`src/rtl/ci_issue_master.sv`:
```
// Initiator for the multicycle custom-instruction interface: accepts an operand pair, pulses
// start, holds operands until the slave signals done (or a timeout expires), then hands off.
module ci_issue_master #(
  parameter int unsigned DATA_W  = 32,
  parameter int unsigned TIMEOUT = 64,
  parameter int unsigned CNT_W   = 16
) (
  input  logic              clk,
  input  logic              aclr,
  input  logic              clk_en,
  input  logic              in_valid,
  output logic              in_ready,
  input  logic [DATA_W-1:0] in_a,
  input  logic [DATA_W-1:0] in_b,
  output logic              ci_start,
  output logic [DATA_W-1:0] ci_dataa,
  output logic [DATA_W-1:0] ci_datab,
  input  logic [DATA_W-1:0] ci_result,
  input  logic              ci_done,
  output logic              out_valid,
  input  logic              out_ready,
  output logic [DATA_W-1:0] out_result,
  output logic              out_timeout,
  output logic              busy,
  output logic [CNT_W-1:0]  op_count
);

  localparam int unsigned TmrW = $clog2(TIMEOUT);
  localparam logic [TmrW-1:0] TmrLast = TmrW'(TIMEOUT - 1);

  typedef enum logic [1:0] {StIdle, StIssue, StWait, StHold} state_e;

  state_e            state_q, state_d;
  logic [TmrW-1:0]   timer_q, timer_d;
  logic [DATA_W-1:0] dataa_q, dataa_d;
  logic [DATA_W-1:0] datab_q, datab_d;
  logic [DATA_W-1:0] result_q, result_d;
  logic              timeout_q, timeout_d;
  logic [CNT_W-1:0]  count_q, count_d;

  always_ff @(posedge clk or posedge aclr) begin
    if (aclr) begin
      state_q   <= StIdle;
      timer_q   <= '0;
      dataa_q   <= '0;
      datab_q   <= '0;
      result_q  <= '0;
      timeout_q <= 1'b0;
      count_q   <= '0;
    end else if (clk_en) begin
      state_q   <= state_d;
      timer_q   <= timer_d;
      dataa_q   <= dataa_d;
      datab_q   <= datab_d;
      result_q  <= result_d;
      timeout_q <= timeout_d;
      count_q   <= count_d;
    end
  end

  always_comb begin
    state_d   = state_q;
    timer_d   = timer_q;
    dataa_d   = dataa_q;
    datab_d   = datab_q;
    result_d  = result_q;
    timeout_d = timeout_q;
    count_d   = count_q;
    case (state_q)
      StIdle: begin
        if (in_valid) begin
          dataa_d = in_a;
          datab_d = in_b;
          timer_d = '0;
          state_d = StIssue;
        end
      end
      // Slaves register done, so any done seen during the start cycle is stale.
      StIssue: state_d = StWait;
      StWait: begin
        if (ci_done) begin
          result_d  = ci_result;
          timeout_d = 1'b0;
          state_d   = StHold;
        end else if (timer_q == TmrLast) begin
          result_d  = '0;
          timeout_d = 1'b1;
          state_d   = StHold;
        end else begin
          timer_d = timer_q + TmrW'(1);
        end
      end
      StHold: begin
        if (out_ready) begin
          count_d = count_q + CNT_W'(1);
          state_d = StIdle;
        end
      end
      default: state_d = StIdle;
    endcase
  end

  assign in_ready    = (state_q == StIdle);
  assign ci_start    = (state_q == StIssue);
  assign out_valid   = (state_q == StHold);
  assign busy        = (state_q != StIdle);
  assign ci_dataa    = dataa_q;
  assign ci_datab    = datab_q;
  assign out_result  = result_q;
  assign out_timeout = timeout_q;
  assign op_count    = count_q;

endmodule
```
`config.mk`:
```
export PLATFORM = asap7
export DESIGN_NAME = ci_issue_master
export DESIGN_NICKNAME = d
export VERILOG_FILES = /design/src/rtl/ci_issue_master.sv
export SDC_FILE = /design/constraint.sdc
export NUM_CORES = 1
export LEC_CHECK = 0
export ABC_AREA = 1
export BUFFER_PORTS_ARGS = -buffer_cell BUFx2_ASAP7_75t_R
export CAP_MARGIN = 20
export CORE_MARGIN = 1
export CORE_UTILIZATION = 50
export CORNER = TC
export CTS_BUF_LIST = BUFx4_ASAP7_75t_R
export CTS_CLUSTER_DIAMETER = 15
export CTS_CLUSTER_SIZE = 25
export DETAILED_ROUTE_END_ITERATION = 12
export PLACE_DENSITY = 0.89
export SYNTH_ARGS = -nofsm -noshare
export SYNTH_HDL_FRONTEND = slang
export SYNTH_SLANG_ARGS = --single-unit
```
`constraint.sdc`:
```
# times in ps, capacitances in fF
create_clock -name clk -period 400 [get_ports clk]
set_input_delay 20 -clock clk [delete_from_list [all_inputs] [get_ports clk]]
set_output_delay 20 -clock clk [all_outputs]
set_load 1 [all_outputs]
```
==> results.py <==
metrics = {
    "placement": {
        "place.port_buffers": 218,
        "gp_congestion": 0.5542,
        "hpwlAfterDp_mm": 1.300,
    },
    "logic_synthesis": {
        "ys_seq_area_frac": 0.5652,
        "yosys.area.top_type": "DFFASRHQNx1",
        "async_flop_share": 1.000,
        "synth-compound-area-share": 0.1577,
        "synth_cell_type_count": 28,
        "synthAdderAreaFrac": 0,
        "synth_top_area_frac": 0.5652,
        "synth_common_cells": "INVx1, DFFASRHQNx1, NOR2x1",
        "synthFlopType": "DFFASRHQNx1",
        "avgSynthCellArea_um2": 0.1454,
        "syn_inst": 558,
        "yosysWarnings": 1,
        "yosysMostFrequentCell": "INVx1",
        "yosys.area_share.simple": 0.1457,
        "synth_comb_area_leader": "compound AO/OA/AOI/OAI gates",
        "synth_area_um2": 81.15,
        "synthTopCellsByArea": "DFFASRHQNx1, NOR2x1, INVx1",
        "synth_xor_area_frac": 0.01976,
        "synth-seq-cells": 121,
    },
    "cts": {
        "clock_sinks": 121,
        "clk_pin_slew_worst_paths_ps": 23,
        "cts_tree": "built",
        "htree_levels": 4,
        "cts_hold_buf": 204,
        "post_cts_resized": 0,
        "cts_buffer_depth": 2,
        "cts_buffers": 17,
        "cts_setup_buffers": 0,
        "clk_latency_ps": 73,
        "root_buffer": "BUFx4",
    },
    "sta": {
        "fmax_ghz": 2.977,
        "skew_ps": 5.379,
        "hold_viol": 0,
        "setup_viol": 0,
        "grt_setup_unrepaired": "false",
        "slew_headroom": 0.4968,
        "maxSlewViolCount": 0,
        "totalNegativeSetupSlack_ps": 0,
        "period_minus_slack_ps": 335.9,
        "finalCritPeriodShare": 0.8398,
        "worstMarginPinSlew_ps": 161.0,
    },
    "critical_path": {
        "cp_data_arrival_time_ps": 391,
        "crit_path_max_fanout": 22,
        "crit_path_end_kind": "flip-flop",
        "crit_type": "flip-flop to flip-flop",
        "worstPathRequired_ps": 455,
        "start_kind": "flip-flop",
    },
    "drt": {
        "wirelength_mm": 2.455,
        "drt-initial-drc-count": 242,
        "vias": 7708,
        "drc": 0,
        "ant_nets": 0,
        "detail_route.wl_per_cell_um": 1.884,
        "dr.pass1.iters": 4,
        "avgViaCountPerCell": 5.916,
    },
    "outcome": {
        "status": "completed",
    },
    "pwr": {
        "ir_drop_mv": 3.947,
        "power.density_nw_per_um2": 13840,
        "leakagePower_uw": 0.08785,
        "power_uw": 1779,
    },
    "floorplanning": {
        "core_area_um2": 157.6,
        "ios": 219,
        "die_y_um": 14.74,
        "die_width_um": 14.74,
        "dieArea_um2": 217.2,
        "rows": 46,
        "initial_core_util": 0.5149,
    },
    "cells_and_area": {
        "nNetsFinal": 1301,
        "area_growth_pct": 58.35,
        "drive_gt1_frac": 0.4905,
        "num_antenna_cells": 0,
    },
    "grt": {
        "grt_remaining_overflow": 0,
        "grt_pass1_vias": 6957,
        "grt_pass1_wl_mm": 3.340,
        "grt_usage": 0.1235,
        "grt_max_degree": 73,
    },
    "worst_hold_path": {
        "hold_path_class": "primary input to flip-flop",
    },
    "run": {
        "drv_cap": 0,
    },
}
-- registers in the layout, summed over array words and instances, names as in the netlist --
register	cells
ci_dataa	32
timer_q	6
out_timeout	1
out_result	32
state_q	2
op_count	16
ci_datab	32
-- stage by stage --
step / util / hold slack (ps) / instance area, um2 / cells / setup WS, ps
2_1_floorplan: - / 24.49 / 86.40 / 678 / 55.29
3_3_place_gp: 0.6604 / 42.25 / 104.1 / 975 / 92.31
3_5_place_dp: 0.6604 / 42.51 / 104.1 / 975 / 90.17
4_1_cts: 0.7723 / -35.14 / 121.7 / 1210 / 70.56
5_1_grt: 0.8154 / -1.101 / 128.5 / 1303 / 57.63
6_report: 0.8154 / 5.418 / 128.5 / 1303 / 64.10
-- path summary, 6_finish.rpt --
check / start / end / cells after the start / slack [ps]
min reg2reg: out_result[16] / out_result[16] / 1 / 56
max: state_q[0] / out_result[31] / 6 / 64
max in group asynchronous: aclr / op_count[6] / 5 / 243
max reg2reg: state_q[0] / out_result[31] / 6 / 64
min in group asynchronous: aclr / ci_dataa[0] / 4 / 6
min: in_a[27] / ci_dataa[27] / 4 / 5
-- layer usage --
| metal | GRT usage | up-vias | wire length (um) |
|---|---|---|---|
| M7 | 0 | - | 0 |
| M6 | 0 | 0 | 0 |
| M5 | 0.05463 | 2 | 135 |
| M4 | 0.04558 | 145 | 334 |
| M3 | 0.2686 | 732 | 1313 |
| M2 | 0.2358 | 3994 | 672 |
| M1 | - | 2835 | - |
-- power by group --
part	switching (uW)	internal [uW]
Sequential	142	580
Clock	133	97.2
Combinational	370	457
Total	645	1130
-- cells in the final DEF, fill, tap and decap left out, types with 11 or more instances in the layout --
| master | synthesis | layout |
|---|---|---|
| INVx1 | 157 | 156 |
| TIEHIx1 | 1 | 121 |
| BUFx2 | 9 | 515 |
| AO21x1 | 70 | 70 |
| BUFx4 | 0 | 20 |
| NAND2x1 | 15 | 15 |
| DFFASRHQNx1 | 121 | 121 |
| INVx2 | 3 | 11 |
| OAI22x1 | 32 | 32 |
| NOR2x1 | 80 | 80 |
-- critical path, stage by stage, from the launching register on --
cell,delay (ps)
DFFASRHQNx1,98
NAND2x2,37
NOR2x1,23
AND2x2,70
BUFx6f,47
OAI22x1,15
BUFx2,23
-- kinds of logic after synthesis --
group	Yosys count
other	1
and+or+nand+nor	126
AOI/OAI and AO/OA	119
buffers and inverters	181
xor gates and xnor gates	10
DFF	121
-- layout make-up --
cell class	instances	area [um2]
Sequential cell	121	45.87
Inverter	160	7.071
Multi-Input combinational cell	255	26.23
Tap cell	92	2.683
Tie cell	121	5.293
Clock inverter	11	0.7290
Timing Repair Buffer	523	38.59
Fill cell	598	29.10
Clock buffer	20	2.041
Power figures use the tool's default switching activity.
